This design was run with modified .lib files in place of the original ASAP7 PDK's. Gate delays, capacitances and power were changed (see the excerpt below), so these are not the results of the original ASAP7. The PDK's .lef, .gds and wire RC files are unchanged.

<file path="src/rtl/imm_gen_pipe.sv">
// RISC-V immediate generator for decode: decodes I/S/B/U/J immediates at accept
// time into a small in-order FIFO, with decode flush and a saturating bad-opcode count.
module imm_gen_pipe #(
    parameter int XLEN  = 64,
    parameter int DEPTH = 2,
    parameter int CNT_W = 8
) (
    input  logic             clk,
    input  logic             reset,
    input  logic             in_valid,
    output logic             in_ready,
    input  logic [31:0]      in_instr,
    input  logic             flush,
    output logic             out_valid,
    input  logic             out_ready,
    output logic [XLEN-1:0]  out_imm,
    output logic [2:0]       out_fmt,
    output logic [CNT_W-1:0] bad_cnt
);

    localparam int AW = $clog2(DEPTH);

    localparam logic [6:0] OP_LOAD   = 7'b0000011;
    localparam logic [6:0] OP_IMM    = 7'b0010011;
    localparam logic [6:0] OP_JALR   = 7'b1100111;
    localparam logic [6:0] OP_STORE  = 7'b0100011;
    localparam logic [6:0] OP_BRANCH = 7'b1100011;
    localparam logic [6:0] OP_LUI    = 7'b0110111;
    localparam logic [6:0] OP_AUIPC  = 7'b0010111;
    localparam logic [6:0] OP_JAL    = 7'b1101111;
    localparam logic [6:0] OP_REG    = 7'b0110011;

    localparam logic [2:0] FMT_NONE = 3'd0;
    localparam logic [2:0] FMT_I    = 3'd1;
    localparam logic [2:0] FMT_S    = 3'd2;
    localparam logic [2:0] FMT_B    = 3'd3;
    localparam logic [2:0] FMT_U    = 3'd4;
    localparam logic [2:0] FMT_J    = 3'd5;

    logic [AW-1:0]    r_wr_ptr;
    logic [AW-1:0]    r_rd_ptr;
    logic [AW:0]      r_count;
    logic [CNT_W-1:0] r_bad_cnt;
    logic [XLEN-1:0]  r_imm_mem [DEPTH];
    logic [2:0]       r_fmt_mem [DEPTH];

    logic [31:0]      w_imm32;
    logic [XLEN-1:0]  w_imm;
    logic [2:0]       w_fmt;
    logic             w_bad;
    logic             w_full;
    logic             w_push;
    logic             w_pop;

    always_comb begin
        w_imm32 = '0;
        w_fmt   = FMT_NONE;
        w_bad   = 1'b0;
        case (in_instr[6:0])
            OP_LOAD, OP_IMM, OP_JALR: begin
                w_imm32 = {{20{in_instr[31]}}, in_instr[31:20]};
                w_fmt   = FMT_I;
            end
            OP_STORE: begin
                w_imm32 = {{20{in_instr[31]}}, in_instr[31:25], in_instr[11:7]};
                w_fmt   = FMT_S;
            end
            OP_BRANCH: begin
                w_imm32 = {{19{in_instr[31]}}, in_instr[31], in_instr[7],
                           in_instr[30:25], in_instr[11:8], 1'b0};
                w_fmt   = FMT_B;
            end
            OP_LUI, OP_AUIPC: begin
                w_imm32 = {in_instr[31:12], 12'b0};
                w_fmt   = FMT_U;
            end
            OP_JAL: begin
                w_imm32 = {{11{in_instr[31]}}, in_instr[31], in_instr[19:12],
                           in_instr[20], in_instr[30:21], 1'b0};
                w_fmt   = FMT_J;
            end
            OP_REG:  w_fmt = FMT_NONE;
            default: w_bad = 1'b1;
        endcase
    end

    // Bit 31 of the 32-bit immediate is always instr[31], so a signed widen is exact.
    assign w_imm = XLEN'($signed(w_imm32));

    assign w_full    = (r_count == (AW+1)'(DEPTH));
    assign in_ready  = !w_full && !reset;
    assign out_valid = (r_count != '0);
    assign w_push    = in_valid && in_ready && !flush;
    assign w_pop     = out_valid && out_ready && !flush;

    assign out_imm = out_valid ? r_imm_mem[r_rd_ptr] : '0;
    assign out_fmt = out_valid ? r_fmt_mem[r_rd_ptr] : FMT_NONE;
    assign bad_cnt = r_bad_cnt;

    always_ff @(posedge clk or posedge reset) begin
        if (reset) begin
            r_wr_ptr <= '0;
            r_rd_ptr <= '0;
            r_count  <= '0;
        end else if (flush) begin
            r_wr_ptr <= '0;
            r_rd_ptr <= '0;
            r_count  <= '0;
        end else begin
            if (w_push) r_wr_ptr <= r_wr_ptr + AW'(1);
            if (w_pop)  r_rd_ptr <= r_rd_ptr + AW'(1);
            case ({w_push, w_pop})
                2'b10:   r_count <= r_count + (AW+1)'(1);
                2'b01:   r_count <= r_count - (AW+1)'(1);
                default: r_count <= r_count;
            endcase
        end
    end

    always_ff @(posedge clk or posedge reset) begin
        if (reset) begin
            r_bad_cnt <= '0;
        end else if (w_push && w_bad && (r_bad_cnt != '1)) begin
            r_bad_cnt <= r_bad_cnt + CNT_W'(1);
        end
    end

    always_ff @(posedge clk) begin
        if (w_push) begin
            r_imm_mem[r_wr_ptr] <= w_imm;
            r_fmt_mem[r_wr_ptr] <= w_fmt;
        end
    end

endmodule
</file>
<file path="config.mk">
export PLATFORM = asap7
export DESIGN_NAME = imm_gen_pipe
export DESIGN_NICKNAME = d
export VERILOG_FILES = /design/src/rtl/imm_gen_pipe.sv
export SDC_FILE = /design/constraint.sdc
export NUM_CORES = 1
export LEC_CHECK = 0
export BUFFER_PORTS_ARGS = -buffer_cell BUFx2_ASAP7_75t_R
export CAP_MARGIN = 10
export CORE_ASPECT_RATIO = 1.25
export CORE_UTILIZATION = 61
export CORNER = TC
export CTS_BUF_LIST = BUFx4_ASAP7_75t_R BUFx8_ASAP7_75t_R
export CTS_CLUSTER_DIAMETER = 8
export DETAILED_ROUTE_END_ITERATION = 8
export PLACE_DENSITY = 0.95
export RECOVER_POWER = 100
export REMOVE_ABC_BUFFERS = 1
export SETUP_SLACK_MARGIN = 15.0
export SYNTH_ARGS = -nofsm -noshare
export SYNTH_HDL_FRONTEND = slang
export SYNTH_SLANG_ARGS = --single-unit
export TC_NLDM_LIB_FILES = /design/modified/asap7sc7p5t_AO_RVT_TT_nldm_211120.lib /design/modified/asap7sc7p5t_INVBUF_RVT_TT_nldm_220122.lib /design/modified/asap7sc7p5t_OA_RVT_TT_nldm_211120.lib /design/modified/asap7sc7p5t_SIMPLE_RVT_TT_nldm_211120.lib /design/modified/asap7sc7p5t_SEQ_RVT_TT_nldm_220123.lib
</file>
<file path="constraint.sdc">
# times in ps, capacitances in fF
create_clock -name clk -period 680 [get_ports clk]
set_input_delay 68 -clock clk [delete_from_list [all_inputs] [get_ports clk]]
set_output_delay 68 -clock clk [all_outputs]
set_load 1 [all_outputs]
</file>
<file path="asap7_excerpts/config.mk">
# Some lines of asap7/config.mk
# The design's config.mk overrides what is set with ?=.
export DONT_USE_CELLS          = *x1p*_ASAP7* *xp*_ASAP7*
export DONT_USE_CELLS          += SDF* ICG*
export PLACE_DENSITY ?= 0.60
export MIN_ROUTING_LAYER       ?= M2
export MIN_CLK_ROUTING_LAYER   ?= M4
export MAX_ROUTING_LAYER       ?= M7
</file>
<file path="asap7_excerpts/tech.lef">
# Some lines of asap7/lef/asap7_tech_1x_201209.lef
LAYER M1
  TYPE ROUTING ;
  DIRECTION VERTICAL ;
  PITCH 0.036 ;
  WIDTH 0.018 ;
END M1
LAYER M2
  TYPE ROUTING ;
  DIRECTION HORIZONTAL ;
  WIDTH 0.018 ;
  PITCH 0.045 0.036 ;
END M2
LAYER M3
  TYPE ROUTING ;
  DIRECTION VERTICAL ;
  PITCH 0.036 ;
  WIDTH 0.018 ;
END M3
LAYER M4
  TYPE ROUTING ;
  DIRECTION HORIZONTAL ;
  PITCH 0.048 ;
  WIDTH 0.024 ;
END M4
LAYER M5
  TYPE ROUTING ;
  DIRECTION VERTICAL ;
  PITCH 0.048 ;
  WIDTH 0.024 ;
END M5
LAYER M6
  TYPE ROUTING ;
  DIRECTION HORIZONTAL ;
  PITCH 0.064 ;
  WIDTH 0.032 ;
END M6
LAYER M7
  TYPE ROUTING ;
  DIRECTION VERTICAL ;
  PITCH 0.064 ;
  WIDTH 0.032 ;
  TYPE ROUTING ;
  DIRECTION VERTICAL ;
END M7
# Some lines of asap7/lef/asap7sc7p5t_28_R_1x_220121a.lef
SITE asap7sc7p5t
  CLASS CORE ;
  SIZE 0.054 BY 0.270 ;
END asap7sc7p5t
</file>
<file path="asap7_excerpts/setRC.tcl">
# Some lines of asap7/setRC.tcl
# kohm/um and fF/um, for estimates until the routed wires are extracted.
set_layer_rc -layer M2 -resistance 4.62311E-02 -capacitance 1.84542E-01
set_layer_rc -layer M3 -resistance 3.63251E-02 -capacitance 1.53955E-01
set_layer_rc -layer M4 -resistance 2.03083E-02 -capacitance 1.89434E-01
set_layer_rc -layer M5 -resistance 1.93005E-02 -capacitance 1.71593E-01
set_layer_rc -layer M6 -resistance 1.18619E-02 -capacitance 1.76146E-01
set_layer_rc -layer M7 -resistance 1.25311E-02 -capacitance 1.47030E-01
set_wire_rc -signal -resistance 3.23151E-02 -capacitance 1.73323E-01
set_wire_rc -clock -resistance 5.13971E-02 -capacitance 1.44549E-01
</file>
<file path="asap7_excerpts/modified/cells.lib">
/* modified .lib: these are not the original PDK's values */
/* An excerpt, not the whole library; the values are the modified ones that the flow read. It holds,
   for a selection of cell families, the type with the most instances after synthesis of run 1. It
   also covers part of the worst setup path after synthesis of run 1. Delay tables are given for
   some arcs of that path, cut to the rows and columns near its slews and loads. Where several
   tables fit an arc's edges, the slowest sets its delay; tables that set no delay on this path are
   left out. Further tables are examples, with their first few index points only. Units and nominal
   conditions, the same in each file, are given once. Everything else is left out. */
/* /design/modified/asap7sc7p5t_AO_RVT_TT_nldm_211120.lib (modified) */
library (asap7sc7p5t_AO_RVT_TT_nldm_211120) {
  delay_model : table_lookup;
  capacitive_load_unit (1,ff);
  leakage_power_unit : "1pW";
  time_unit : "1ps";
  voltage_unit : "1V";
  input_threshold_pct_fall : 50;
  input_threshold_pct_rise : 50;
  nom_voltage : 0.7;
  output_threshold_pct_fall : 50;
  output_threshold_pct_rise : 50;
  slew_lower_threshold_pct_fall : 10;
  slew_lower_threshold_pct_rise : 10;
  slew_upper_threshold_pct_fall : 90;
  slew_upper_threshold_pct_rise : 90;
  lu_table_template (delay_template_7x7_x1) {
    variable_1 : input_net_transition;
    variable_2 : total_output_net_capacitance;
  }
  cell (AOI22x1_ASAP7_75t_R) {
    area : 0.1458;
    leakage_power () {
      value : 208.084;
    }
    pin (Y) {
      direction : output;
      function : "(!A1 * !B1) + (!A1 * !B2) + (!A2 * !B1) + (!A2 * !B2)";
      timing () {
        related_pin : "A1";
        timing_sense : negative_unate;
        timing_type : combinational;
        cell_rise (delay_template_7x7_x1) {
          index_1 ("5, 10, 20");
          index_2 ("0.72, 1.44");
          values ( \
            "10.4825, 13.0191", \
            "11.851, 14.326", \
            "14.7555, 17.248" \
          );
        }
      }
    }
    pin (A1) {
      direction : input;
      capacitance : 0.878425;
    }
    pin (A2) {
      direction : input;
      capacitance : 0.988485;
    }
    pin (B1) {
      direction : input;
      capacitance : 0.801513;
    }
    pin (B2) {
      direction : input;
      capacitance : 0.919507;
    }
  }
}
/* /design/modified/asap7sc7p5t_INVBUF_RVT_TT_nldm_220122.lib (modified) */
library (asap7sc7p5t_INVBUF_RVT_TT_nldm_211120) {
  lu_table_template (delay_template_7x7_x1) {
    variable_1 : input_net_transition;
    variable_2 : total_output_net_capacitance;
  }
  power_lut_template (power_template_7x7_x1) {
    variable_1 : input_transition_time;
    variable_2 : total_output_net_capacitance;
  }
  cell (BUFx2_ASAP7_75t_R) {
    area : 0.0729;
    leakage_power () {
      value : 137.79;
    }
    pin (Y) {
      direction : output;
      function : "A";
      timing () {
        related_pin : "A";
        timing_sense : positive_unate;
        timing_type : combinational;
        cell_rise (delay_template_7x7_x1) {
          index_1 ("5, 10, 20, 40, 80");
          index_2 ("1.44, 2.88, 5.76, 11.52, 23.04");
          values ( \
            "16.4535, 19.6749, 25.4798, 36.5932, 58.534", \
            "18.1807, 21.3344, 27.2457, 38.2929, 60.2095", \
            "21.3194, 24.4944, 30.2737, 41.3183, 63.2802", \
            "26.5239, 29.7984, 35.638, 46.7298, 68.6354", \
            "33.5765, 36.9485, 42.8304, 53.9819, 75.9392" \
          );
        }
      }
      internal_power () {
        related_pin : "A";
        rise_power (power_template_7x7_x1) {
          index_1 ("5, 10");
          index_2 ("1.44, 2.88");
          values ( \
            "0.173793, 0.182104", \
            "0.170148, 0.177769" \
          );
        }
      }
    }
    pin (A) {
      direction : input;
      capacitance : 0.438109;
    }
  }
  cell (INVx1_ASAP7_75t_R) {
    area : 0.04374;
    leakage_power () {
      value : 89.0163;
    }
    pin (Y) {
      direction : output;
      function : "!A";
      timing () {
        related_pin : "A";
        timing_sense : negative_unate;
        timing_type : combinational;
        cell_rise (delay_template_7x7_x1) {
          index_1 ("5, 10, 20");
          index_2 ("0.72, 1.44, 2.88");
          values ( \
            "6.56179, 9.34919, 14.7967", \
            "8.26439, 11.0351, 16.4473", \
            "11.0135, 14.5052, 20.1064" \
          );
        }
      }
    }
    pin (A) {
      direction : input;
      capacitance : 0.526939;
    }
  }
}
/* /design/modified/asap7sc7p5t_OA_RVT_TT_nldm_211120.lib (modified) */
library (asap7sc7p5t_OA_RVT_TT_nldm_211120) {
  lu_table_template (delay_template_7x7_x1) {
    variable_1 : input_net_transition;
    variable_2 : total_output_net_capacitance;
  }
  cell (OA211x2_ASAP7_75t_R) {
    area : 0.11664;
    leakage_power () {
      value : 285.203;
    }
    pin (Y) {
      direction : output;
      function : "(A1 * B * C) + (A2 * B * C)";
      timing () {
        related_pin : "B";
        timing_sense : positive_unate;
        timing_type : combinational;
        when : "(A1 * !A2 * C)";
        cell_rise (delay_template_7x7_x1) {
          index_1 ("10, 20, 40, 80");
          index_2 ("1.44, 2.88");
          values ( \
            "21.6829, 24.8722", \
            "23.5246, 26.7124", \
            "27.1619, 30.291", \
            "32.2833, 35.571" \
          );
        }
      }
    }
    pin (A1) {
      direction : input;
      capacitance : 0.468568;
    }
    pin (A2) {
      direction : input;
      capacitance : 0.496232;
    }
    pin (B) {
      direction : input;
      capacitance : 0.37806;
    }
    pin (C) {
      direction : input;
      capacitance : 0.388276;
    }
  }
}
/* /design/modified/asap7sc7p5t_SIMPLE_RVT_TT_nldm_211120.lib (modified) */
library (asap7sc7p5t_SIMPLE_RVT_TT_nldm_211120) {
  lu_table_template (delay_template_7x7_x1) {
    variable_1 : input_net_transition;
    variable_2 : total_output_net_capacitance;
  }
  power_lut_template (power_template_7x7_x1) {
    variable_1 : input_transition_time;
    variable_2 : total_output_net_capacitance;
  }
  cell (AND2x2_ASAP7_75t_R) {
    area : 0.08748;
    leakage_power () {
      value : 220.185;
    }
    pin (Y) {
      direction : output;
      function : "(A * B)";
      timing () {
        related_pin : "A";
        timing_sense : positive_unate;
        timing_type : combinational;
        cell_rise (delay_template_7x7_x1) {
          index_1 ("5, 10");
          index_2 ("1.44, 2.88");
          values ( \
            "17.0708, 20.2186", \
            "18.1349, 21.2732" \
          );
        }
      }
    }
    pin (A) {
      direction : input;
      capacitance : 0.589658;
    }
    pin (B) {
      direction : input;
      capacitance : 0.642113;
    }
  }
  cell (NAND2x1_ASAP7_75t_R) {
    area : 0.08748;
    leakage_power () {
      value : 87.5861;
    }
    pin (Y) {
      direction : output;
      function : "(!A) + (!B)";
      timing () {
        related_pin : "A";
        timing_sense : negative_unate;
        timing_type : combinational;
        cell_rise (delay_template_7x7_x1) {
          index_1 ("20, 40, 80");
          index_2 ("2.88, 5.76, 11.52");
          values ( \
            "23.8505, 34.9759, 57.1173", \
            "31.1808, 42.41, 64.3077", \
            "42.6335, 56.5965, 79.1781" \
          );
        }
      }
      internal_power () {
        related_pin : "B";
        rise_power (power_template_7x7_x1) {
          index_1 ("5, 10");
          index_2 ("0.72, 1.44, 2.88");
          values ( \
            "0.172567, 0.179431, 0.184991", \
            "0.165778, 0.171156, 0.177377" \
          );
        }
      }
    }
    pin (A) {
      direction : input;
      capacitance : 0.940674;
    }
    pin (B) {
      direction : input;
      capacitance : 0.940814;
    }
  }
  cell (NOR2x1_ASAP7_75t_R) {
    area : 0.08748;
    leakage_power () {
      value : 155.099;
    }
    pin (Y) {
      direction : output;
      function : "(!A * !B)";
      timing () {
        related_pin : "A";
        timing_sense : negative_unate;
        timing_type : combinational;
        cell_rise (delay_template_7x7_x1) {
          index_1 ("5, 10");
          index_2 ("0.72, 1.44");
          values ( \
            "7.21701, 9.39869", \
            "8.38622, 10.5851" \
          );
        }
      }
    }
    pin (A) {
      direction : input;
      capacitance : 0.801088;
    }
    pin (B) {
      direction : input;
      capacitance : 0.813744;
    }
  }
  cell (OR3x1_ASAP7_75t_R) {
    area : 0.08748;
    leakage_power () {
      value : 172.876;
    }
    pin (Y) {
      direction : output;
      function : "(A) + (B) + (C)";
      timing () {
        related_pin : "A";
        timing_sense : positive_unate;
        timing_type : combinational;
        cell_rise (delay_template_7x7_x1) {
          index_1 ("5, 10, 20");
          index_2 ("0.72, 1.44");
          values ( \
            "11.1759, 13.7466", \
            "12.5835, 15.1493", \
            "14.9985, 17.5705" \
          );
        }
      }
    }
    pin (A) {
      direction : input;
      capacitance : 0.556018;
    }
    pin (B) {
      direction : input;
      capacitance : 0.519878;
    }
    pin (C) {
      direction : input;
      capacitance : 0.520147;
    }
  }
  cell (TIEHIx1_ASAP7_75t_R) {
    area : 0.04374;
    leakage_power () {
      value : 1.30648;
    }
    pin (H) {
      direction : output;
      function : "1";
    }
  }
  cell (XNOR2x1_ASAP7_75t_R) {
    area : 0.17496;
    leakage_power () {
      value : 325.287;
    }
    pin (Y) {
      direction : output;
      function : "(A * B) + (!A * !B)";
      timing () {
        related_pin : "A";
        timing_sense : positive_unate;
        timing_type : combinational;
        when : "B";
        cell_rise (delay_template_7x7_x1) {
          index_1 ("5, 10");
          index_2 ("0.72, 1.44");
          values ( \
            "20.3945, 22.6936", \
            "21.9134, 24.1114" \
          );
        }
      }
    }
    pin (A) {
      direction : input;
      capacitance : 1.61073;
    }
    pin (B) {
      direction : input;
      capacitance : 1.60733;
    }
  }
}
/* /design/modified/asap7sc7p5t_SEQ_RVT_TT_nldm_220123.lib (modified) */
library (asap7sc7p5t_SEQ_RVT_TT_nldm_220123) {
  lu_table_template (delay_template_7x7) {
    variable_1 : input_net_transition;
    variable_2 : total_output_net_capacitance;
  }
  power_lut_template (passive_power_template_7x1) {
    variable_1 : input_transition_time;
  }
  cell (DFFASRHQNx1_ASAP7_75t_R) {
    area : 0.37908;
    pin (QN) {
      direction : output;
      function : "IQN";
      timing () {
        related_pin : "CLK";
        timing_sense : non_unate;
        timing_type : rising_edge;
        cell_fall (delay_template_7x7) {
          index_1 ("5, 10, 20");
          index_2 ("1.44, 2.88, 5.76");
          values ( \
            "47.0877, 54.445, 65.3227", \
            "48.4849, 55.8458, 66.7233", \
            "51.2057, 58.568, 69.4475" \
          );
        }
      }
    }
    pin (CLK) {
      direction : input;
      capacitance : 0.532334;
    }
    pin (D) {
      direction : input;
      capacitance : 0.645931;
    }
    pin (RESETN) {
      direction : input;
      capacitance : 0.850758;
    }
    pin (SETN) {
      direction : input;
      capacitance : 1.24137;
    }
    ff (IQN,IQNN) {
      clear : "!SETN";
      clocked_on : "CLK";
      next_state : "!D";
      preset : "!RESETN";
    }
  }
  cell (DFFHQNx1_ASAP7_75t_R) {
    area : 0.2916;
    leakage_power () {
      value : 431.906;
    }
    pin (QN) {
      direction : output;
      function : "IQN";
    }
    pin (CLK) {
      direction : input;
      capacitance : 0.545946;
      internal_power () {
        when : "(!D * !QN)";
        fall_power (passive_power_template_7x1) {
          index_1 ("5, 10");
          values ( \
            "0.734511, 0.730118" \
          );
        }
      }
    }
    pin (D) {
      direction : input;
      capacitance : 0.642645;
    }
    ff (IQN,IQNN) {
      clocked_on : "CLK";
      next_state : "!D";
    }
  }
}
</file>
# results with the modified .lib
; ---- Word level (Yosys, flattened, before mapping)
; Memory sizes are Yosys's and may differ from the RTL's.
; Index checks and enable logic that the tools add are counted.
[word_totals]
ramBits = 134
mem_count = 2
latchBits = 0
mem_bits_ro = 0
register_bits = 12
[memory_table]
columns = memory, words, word_bits, read_ports, rd_ports_with_merged_regs, wr, line_no
row1 = r_imm_mem, 2, 64, 1, 0, 1, 44  ; logic [XLEN-1:0] r_imm_mem [DEPTH];
row2 = r_fmt_mem, 2, 3, 1, 0, 1, 45  ; logic [2:0] r_fmt_mem [DEPTH];
[classes]
n_eq_ne = 13
add_sub_neg = 5
n_bitwise = 0
div_mod_pow = 0
multipliers = 0
n_reduce_logical = 17
muxes = 13
n_lt_le_gt_ge = 0
shift = 0
[ops]
columns = op, n
row1 = case mux 32 bit (5 select lines), 1
row2 = two-way mux 64 bit, 1
row3 = "equality test 7 x 6 -> 1 bit, second input constant", 3
row4 = "equality test 7 bit, second input constant", 3
row5 = case mux 3 bit (5 select lines), 1
row6 = "equality test 7 x 5 -> 1 bit, second input constant", 2
row7 = OR reduction 9 bit, 1
row8 = "adder 8 x 1 -> 8 bit, second input constant", 1
row9 = "inequality test 8 bit, second input constant", 1
row10 = "equality test 7 x 2 -> 1 bit, second input constant", 1
row11 = logical AND 1 bit, 7
row12 = two-way mux 1 bit, 7
row13 = nonzero test 2 bit, 3
row14 = "equality test 2 bit, second input constant", 2
row15 = case mux 2 bit (2 select lines), 1
row16 = logical NOT 1 bit, 3
row17 = two-way mux 3 bit, 1
row18 = nonzero test 3 bit, 1
row19 = OR reduction 3 bit, 1
row20 = "adder 1 bit, second input constant", 2
row21 = "adder 2 x 1 -> 2 bit, second input constant", 1
row22 = "equality test 2 x 1 -> 1 bit, second input constant", 1
row23 = two-way mux 2 bit, 1
row24 = OR reduction 2 bit, 1
row25 = "subtractor 2 x 1 -> 2 bit, second input constant", 1

; ---- Logic depth before layout (Yosys ltp)
; Gate-level depths: netlist of run 1.
[logic_depth]
depth_word = 8
depth_mapped = 7
mapped_depth_nobuf = 5

; ---- Worst setup path before layout of run 1
; Ideal clock, no wire load.
[synth_path]
path_kind = reg-to-output
startpoint = reg r_count[0]
endpoint = out out_imm[32]
path_slack_ps = 390.1
t_arrival_ps = 221.9
t_required_ps = 612.0
path_stages_with_launch = 6
path_cell_list = DFFASRHQNx1 NAND2x1 BUFx2 OA211x2 BUFx2 BUFx2
[synth_between]
elab_chain_cells = 2
[synth_lines]
columns = element, line_no
row1 = start: declaration, 42  ; logic [AW:0] r_count;
row2 = start signal: assignment, 113  ; 2'b10: r_count <= r_count + (AW+1)'(1);
row3 = start signal: assignment, 114  ; 2'b01: r_count <= r_count - (AW+1)'(1);
row4 = start signal: assignment, 115  ; default: r_count <= r_count;
row5 = nonzero test 2 bit, 92  ; assign out_valid = (r_count != '0);
row6 = named net out_valid, 14  ; output logic out_valid,
row7 = two-way mux 64 bit, 96  ; assign out_imm = out_valid ? r_imm_mem[r_rd_ptr] : '0;
row8 = end: declaration, 16  ; output logic [XLEN-1:0] out_imm,
; The timed path passes the listed nets, and every way through them passes these cells.

; ---- Worst setup path after layout of run 1
[layout_path]
startpoint = reg r_rd_ptr
endpoint = out out_imm[58]
[layout_between]
elab_chain_cells = 2
[layout_lines]
columns = element, line_no
row1 = start: declaration, 41  ; logic [AW-1:0] r_rd_ptr;
row2 = start signal: assignment, 111  ; if (w_pop) r_rd_ptr <= r_rd_ptr + AW'(1);
row3 = memory read (2 x 64 bit), -
row4 = two-way mux 64 bit, 96
; No other way between the ends.

; ---- Cells and area after synthesis of run 1, for the excerpt's cell types
[synth_cells_by_type]
columns = lib_cell, n, area_um2
row1 = BUFx2, 98, 7.144
row2 = NAND2x1, 71, 6.211
row3 = DFFHQNx1, 70, 20.412
row4 = INVx1, 61, 2.668
row5 = AOI22x1, 39, 5.686
row6 = OA211x2, 38, 4.432
row7 = AND2x2, 14, 1.225
row8 = DFFASRHQNx1, 12, 4.549
row9 = OR3x1, 9, 0.787
row10 = XNOR2x1, 6, 1.050
row11 = NOR2x1, 3, 0.262
row12 = TIEHIx1, 1, 0.044
row13 = other types (21), 98, 10.935
row14 = all cells, 520, 65.406

; ---- Cell delays on the worst setup path before layout of run 1
; Ideal clock, no wire load.
[synth_path_start]
path_kind = reg-to-output
launch_clock_arrival_ps = 0.0
[synth_path_arcs]
columns = lib_cell, pins, edge_in_out, input_transition_ps, fanout, load_cap_fF, cell_delay_ps, out_arrival_ps
row1 = DFFASRHQNx1, CLK -> QN, rise -> fall, 0.0, 6, 3.88, 56.8, 56.8
row2 = NAND2x1, A -> Y, fall -> rise, 36.0, 10, 4.22, 35.0, 91.8
row3 = BUFx2, A -> Y, rise -> rise, 45.9, 10, 4.40, 34.0, 125.7
row4 = OA211x2, B -> Y, rise -> rise, 23.0, 1, 0.44, 21.9, 147.6
row5 = BUFx2, A -> Y, rise -> rise, 7.8, 33, 15.02, 44.2, 191.8
row6 = BUFx2, A -> Y, rise -> rise, 66.2, 1, 1.00, 30.1, 221.9
[synth_path_end]
t_arrival_ps = 221.9
t_required_ps = 612.0
path_slack_ps = 390.1

# results with the modified .lib
==> results.json, run 1 <==
{
  "htree_num_levels": 3,
  "detail_routed_via_count_per_cell": 7.037,
  "placementRows": 42,
  "synth_top_flop_cell": "DFFHQNx1",
  "tightest_slew_ps": 221.3,
  "stdcell_area_um2": 70.65,
  "antenna_left": 0,
  "port_buffers": 113,
  "worst-setup-path-type": "flip-flop to output pin",
  "syn_avg_cell_area_um2": 0.1258,
  "dpl.hpwl_um": 873.1,
  "cts_hold_repair.buffers": 0,
  "drc": 0,
  "num_antenna_cells": 0,
  "relSlewSlack": 0.3084,
  "ys_types": 33,
  "mappedNetlistArea_um2": 65.41,
  "floorplan.initialDensity": 0.6246,
  "syn-instance-count": 520,
  "dr_total_vias": 4546,
  "number_of_global_route_vias_before_repair": 4245,
  "worst_setup_hold_path_clk_slew_ps": 26,
  "path_max_fanout": 42,
  "power-per-cell-area_mw_per_mm2": 6557,
  "wire_length_of_the_first_global_routing_pass_mm": 1.940,
  "cp-start-kind": "flip-flop",
  "cts_tree": "done",
  "cts_root_buf": "BUFx4",
  "whs_ps": 22.00,
  "grt_overflow": 0,
  "detailedRoute.firstPassIterationCount": 4,
  "drv_slew": 0,
  "dpl_cell_area_um2": 69.40,
  "period_share": 0.7182,
  "post-place-ws_ps": 316.2,
  "max-vdd-ir-drop_mv": 2.277,
  "area.sequential_um2": 24.96,
  "timing.setup.tns_ps": 0,
  "layout-area-overhead-vs-synth_pct": 8.025,
  "post_cts_resize_count": 0,
  "synth_warnings": 1,
  "max_clock_freq_mhz": 2048,
  "synth_async_sr_flop_share": 0.1463,
  "min_period_ps": 488.4,
  "finalWirelength_mm": 1.206,
  "clock_skew_ps": 3.920,
  "multi_input_gate_area_in_the_final_layout_um2": 29.95,
  "yosysSeqAreaShare": 0.3816,
  "postLayoutCoreUtil": 0.6747,
  "wl_per_cell_um": 1.867,
  "die_w_um": 11.26,
  "fin_ws_ps": 191.6,
  "clock_latency_ps": 61,
  "fillCellCount": 516,
  "final_layout_size_suffix_gt1_frac": 0.3843,
  "drt_iter0_drc": 125,
  "setup_violations": 0,
  "worst_ep_required_time_ps": 612,
  "cts-root-to-sink-buffers": 2,
  "cts_made_buffers": 9,
  "hold_class": "input pin to flip-flop",
  "overall_global_routing_resource_usage": 0.09811,
  "layout.nets": 594,
  "ys_seq_elements": 82,
  "gp_congestion": 0.5494,
  "cp-end-kind": "output pin",
  "run_status": "finished clean",
  "timing_hold_violations_final": 0,
  "max-cap-violations": 0,
  "grt_start_max_net_pins": 43,
  "rsz0062_at_grt": "false",
  "leakagePower_uw": 0.08963,
  "placeableCoreArea_um2": 104.7,
  "num_io_pins": 114,
  "cts_sinks": 82,
  "die_h_um": 13.58,
  "die_area_um2": 152.9,
  "cp.arrival_ps": 420,
  "post_cts_setup_driven_buffer_insertion_count": 0
}
[cells in the final DEF (no fill, tap or decap)]
cell	instances
BUFx2	116
NAND2x1	71
DFFHQNx1	70
INVx1	61
AOI22x1	39
OA211x2	38
OA21x2	23
AND2x2	15
AND3x1	13
DFFASRHQNx1	12
TIEHIx1	12
AO21x1	10
OR3x1	9
AO221x1	9
BUFx4	9
OR5x1	7
AND4x1	6
XNOR2x1	6
AOI21x1	5
OR4x1	4
AND5x1	4
OAI21x1	4
NOR2x1	3
INVx2	3
OR2x2	3
INVx4	3
XNOR2x2	2
AO211x2	1
AO22x1	1
AO31x2	1
BUFx8	1
INVx6	1
[per-layer routing]
layer	vias up	routed length, um	global-route usage
M1	1754	-	-
M2	2354	398	0.2122
M3	350	583	0.1884
M4	88	150	0.03483
M5	0	73	0.04802
M6	0	0	0
M7	-	0	0
[worst paths after layout]
path	slack [ps]	endpoint	startpoint	cells past startpoint
max	192	out_imm[58]	r_rd_ptr	4
min	22	r_count[1]	flush	2
max reg2reg	323	r_imm_mem[0][3]	r_count[1]	6
min reg2reg	41	r_imm_mem[1][25]	r_imm_mem[1][25]	1
max in group asynchronous	613	bad_cnt[3]	reset	2
min in group asynchronous	41	r_count[1]	reset	2
[metrics by stage]
stage          power, uW  std cells
2_1_floorplan      359.4        430
3_3_place_gp       381.1        630
3_5_place_dp       384.3        630
4_1_cts            463.6        646
5_1_grt            475.4        646
6_report           463.3        646
[state kept, by name, indices dropped and copies added, names as in the netlist]
| signal | count |
|---|---|
| r_imm_mem | 64 |
| bad_cnt | 8 |
| r_fmt_mem | 6 |
| r_count | 2 |
| r_rd_ptr | 1 |
| r_wr_ptr | 1 |
[area by class of cell]
type / instances / area share
Multi-Input combinational cell: 274 / 0.4239
Sequential cell: 82 / 0.3533
Timing Repair Buffer: 116 / 0.1197
Inverter: 62 / 0.03859
Tap cell: 84 / 0.03467
Clock buffer: 10 / 0.01548
Tie cell: 12 / 0.007429
Clock inverter: 6 / 0.007016
[cell usage after synthesis (2+ instances only)]
cell type	n	area (um2)
XNOR2x2	2	0.3208
XNOR2x1	6	1.050
BUFx2	98	7.144
OR4x1	4	0.4082
OR5x1	7	0.8165
AOI21x1	5	0.5832
OR2x2	3	0.2624
AND5x1	3	0.3499
OR3x1	9	0.7873
OAI21x1	4	0.4666
INVx1	61	2.668
NOR2x1	3	0.2624
AO21x1	10	0.8748
AND4x1	6	0.6124
DFFHQNx1	70	20.41
AND2x2	14	1.225
OA21x2	23	2.347
DFFASRHQNx1	12	4.549
OA211x2	38	4.432
AO221x1	9	1.312
AOI22x1	39	5.686
NAND2x1	71	6.211
AND3x1	13	1.137
[power breakdown]
group          internal, uW  switching [uW]  leakage (uW)
Sequential              247            25.2        0.0337
Combinational          61.4            42.9        0.0536
Clock                  32.5            54.1       0.00231
[critical path: stages (launching register included)]
cell         delay (ps)
DFFASRHQNx1         131
BUFx2               104
NAND2x1              17
OA211x2              57
BUFx2                32
[kinds of logic (layout without fill, tap and decap cells)]
| kind of cell | after synthesis | in the layout | synth area share |
|---|---|---|---|
| flops | 82 | 82 | 0.3816 |
| xor+xnor | 8 | 8 | 0.02095 |
| simple gates | 135 | 135 | 0.1913 |
| other cells | 1 | 12 | 0.0006687 |
| compound gates | 131 | 131 | 0.2492 |
| buf+inv | 163 | 194 | 0.1563 |
No activity file was read; power rests on OpenSTA's default activity.
==> run 2, diff against run 1 <==
Settings changed: ABC_AREA set to 1, CORE_UTILIZATION 61 to 52, PLACE_DENSITY 0.95 to 0.92.
Clock period 680 ps to 420 ps, I/O delays scaled along.
# results with the modified .lib
==> run 2 against run 1 <==
  * Sequential share of layout area shrank 3.7 points
  * Clock-buffer cell count shrank 1
  * Register-to-register slack lost 260 ps
  * Global-route usage shrank 1.1 points
  * Highest routed layer unchanged
  * Total power grew to 2.6 times the previous value
  * Largest power group is now combinational logic
  * Clock power grew 55%
  * First-iteration DRC count shrank 16%
==> results.json, run 2 <==
{
  "gp_congestion": 0.5127,
  "synth_top_flop_cell": "DFFHQNx1",
  "antenna_left": 0,
  "largest_register_ffs": 64,
  "detailedRoute.firstPassIterationCount": 3,
  "path_max_fanout": 20,
  "number_of_global_route_vias_before_repair": 4847,
  "m3_wirelength_um": 697,
  "grt_overflow": 0,
  "post_cts_setup_driven_buffer_insertion_count": 0,
  "placementRows": 48,
  "cp-end-kind": "output pin",
  "p_int_uw": 810.8,
  "hold_class": "input pin to flip-flop",
  "whs_ps": 4.405,
  "worst_hold_path.num_cells": 3,
  "power-per-cell-area_mw_per_mm2": 14960,
  "leakagePower_uw": 0.1004,
  "dpl.hpwl_mm": 1.036,
  "synth_most_common_cell": "BUFx2",
  "detail_routed_via_count_per_cell": 6.332,
  "yosysSeqAreaShare": 0.3399,
  "worst_setup_hold_path_clk_slew_ps": 28,
  "cts_root_buf": "BUFx4",
  "synth_warnings": 1,
  "port_buffers": 113,
  "power_switching_uw": 371.1,
  "wl_per_cell_um": 1.783,
  "power.clock.fraction": 0.114,
  "dr_total_vias": 4863,
  "critical_path.reg2reg.endpoint": "r_imm_mem[1][14]",
  "die_area_um2": 193.0,
  "cts_made_buffers": 9,
  "tightest_slew_ps": 252.7,
  "wire_length_of_the_first_global_routing_pass_mm": 2.188,
  "cts_hold_repair.buffers": 0,
  "cts_tree": "done",
  "period_share": 0.8735,
  "syn-instance-count": 624,
  "most_common_library_cell_in_the_layout_ignoring_fill_and_taps": "BUFx2",
  "comb_power_share": 0.478,
  "final_cell_mix": "BUFx2, NAND2x1, INVx1",
  "power_frac_seq": 0.408,
  "rsz0062_at_grt": "false",
  "reg2reg_from": "r_count[1]",
  "netlist_top_cells_area": "DFFHQNx1, NAND2x1, BUFx2",
  "m2_length_um": 500,
  "worst_ep_required_time_ps": 378,
  "max_clock_freq_mhz": 2726,
  "num_antenna_cells": 0,
  "max-cap-violations": 0,
  "mappedNetlistArea_um2": 73.44,
  "switching_share": 0.3139,
  "setup_violations": 0,
  "floorplan.initialDensity": 0.5354,
  "grt_start_max_net_pins": 39,
  "relSlewSlack": 0.2102,
  "synth_async_sr_flop_share": 0.1463,
  "run_status": "finished clean",
  "post-place-ws_ps": 119.1,
  "cp-start-kind": "flip-flop",
  "htree_num_levels": 3,
  "finalWirelength_mm": 1.369,
  "synth.top_cell.area_share": 0.2779,
  "cts_sinks": 82,
  "postLayoutCoreUtil": 0.5759,
  "fin_ws_ps": 53.12,
  "timing.setup.tns_ps": 0,
  "max-vdd-ir-drop_mv": 6.305,
  "overall_global_routing_resource_usage": 0.08706,
  "clock_skew_ps": 4.324,
  "die_w_um": 12.63,
  "drv_slew": 0,
  "post_cts_resize_count": 0,
  "netlist_top_cells_count": "BUFx2, NAND2x1, INVx1",
  "dominant_cell_type_by_area_after_synthesis": "DFFHQNx1",
  "drt_iter0_drc": 105,
  "cp.arrival_ps": 325,
  "layout-area-overhead-vs-synth_pct": 7.565,
  "r2r_cell_count": 8,
  "cts-root-to-sink-buffers": 2,
  "drc": 0,
  "regMostFlops": "r_imm_mem",
  "hp-start": "in_instr[22]",
  "syn_avg_cell_area_um2": 0.1177,
  "ys_seq_elements": 82,
  "hold-path-endpoint": "r_imm_mem[1][2]",
  "layout.nets": 704,
  "clock_latency_ps": 62,
  "ys_types": 27,
  "num_io_pins": 114,
  "worst-setup-path-type": "flip-flop to output pin",
  "r2r_setup_slack_ps": 64,
  "final_layout_size_suffix_gt1_frac": 0.3438,
  "min_period_ps": 366.9,
  "detailroute.wirelength.m4_um": 115,
  "die_h_um": 15.29,
  "routed.top_layer": "M5",
  "placeableCoreArea_um2": 137.2,
  "timing_hold_violations_final": 0
}
run 2: area by class of cell:
type	count	area (um2)
inverter	80	3.514
clock inverter	7	0.5540
timing repair buffer	119	8.763
multi-input combinational	363	36.96
tie	12	0.5249
tap	96	2.799
fill	679	58.17
clock buffer	9	0.9185
sequential	82	24.96
run 2: per-layer routing:
| layer | GRT usage | vias up |
|---|---|---|
| M1 | - | 1972 |
| M2 | 0.1769 | 2582 |
| M3 | 0.1844 | 256 |
| M4 | 0.03040 | 53 |
| M5 | 0.03087 | 0 |
| M6 | 0 | 0 |
| M7 | 0 | - |
run 2: kinds of logic after synthesis:
| family | count (synthesis) | share of synthesized area |
|---|---|---|
| other | 1 | 0.0005956 |
| and+or+nand+nor | 210 | 0.2635 |
| xor gates and xnor gates | 6 | 0.01310 |
| buffers and inverters | 178 | 0.1539 |
| AOI/OAI and AO/OA | 147 | 0.2291 |
| DFF | 82 | 0.3399 |
run 2: critical path: stages (launching register included):
cell         delay [ps]
DFFASRHQNx1          63
INVx1                22
NOR2x1               19
INVx1                49
BUFx2                56
OA211x2              29
BUFx2                18
run 2: worst max-delay path by stage:
stage	startpoint	to	slack (ps)	depth (start not counted)
floorplan	r_count[1]	r_imm_mem[0][0]	54	7
global placement	in_instr[6]	bad_cnt[0]	128	8
detailed placement	in_instr[6]	bad_cnt[6]	119	8
CTS	r_count[0]	out_imm[21]	65	6
global route	r_count[0]	out_imm[21]	39	6
finish	r_count[0]	out_imm[21]	53	6
run 2: per-stage QoR:
step	instances	instance area [um2]	power, uW
floorplan	537	66.16	890.5
global placement	752	77.96	1057
detailed placement	752	77.96	1069
CTS	768	79.43	1192
global route	768	78.99	1223
finish	768	78.99	1182
run 2: power groups by stage:
stage                     Sequential [uW]  Clock [uW]  Combinational [uW]
after global placement                494           0                 563
final                                 482         134                 565
after detailed placement              497           0                 572
after CTS                             483         135                 574
after floorplan                       500           0                 390
after global routing                  487         142                 594
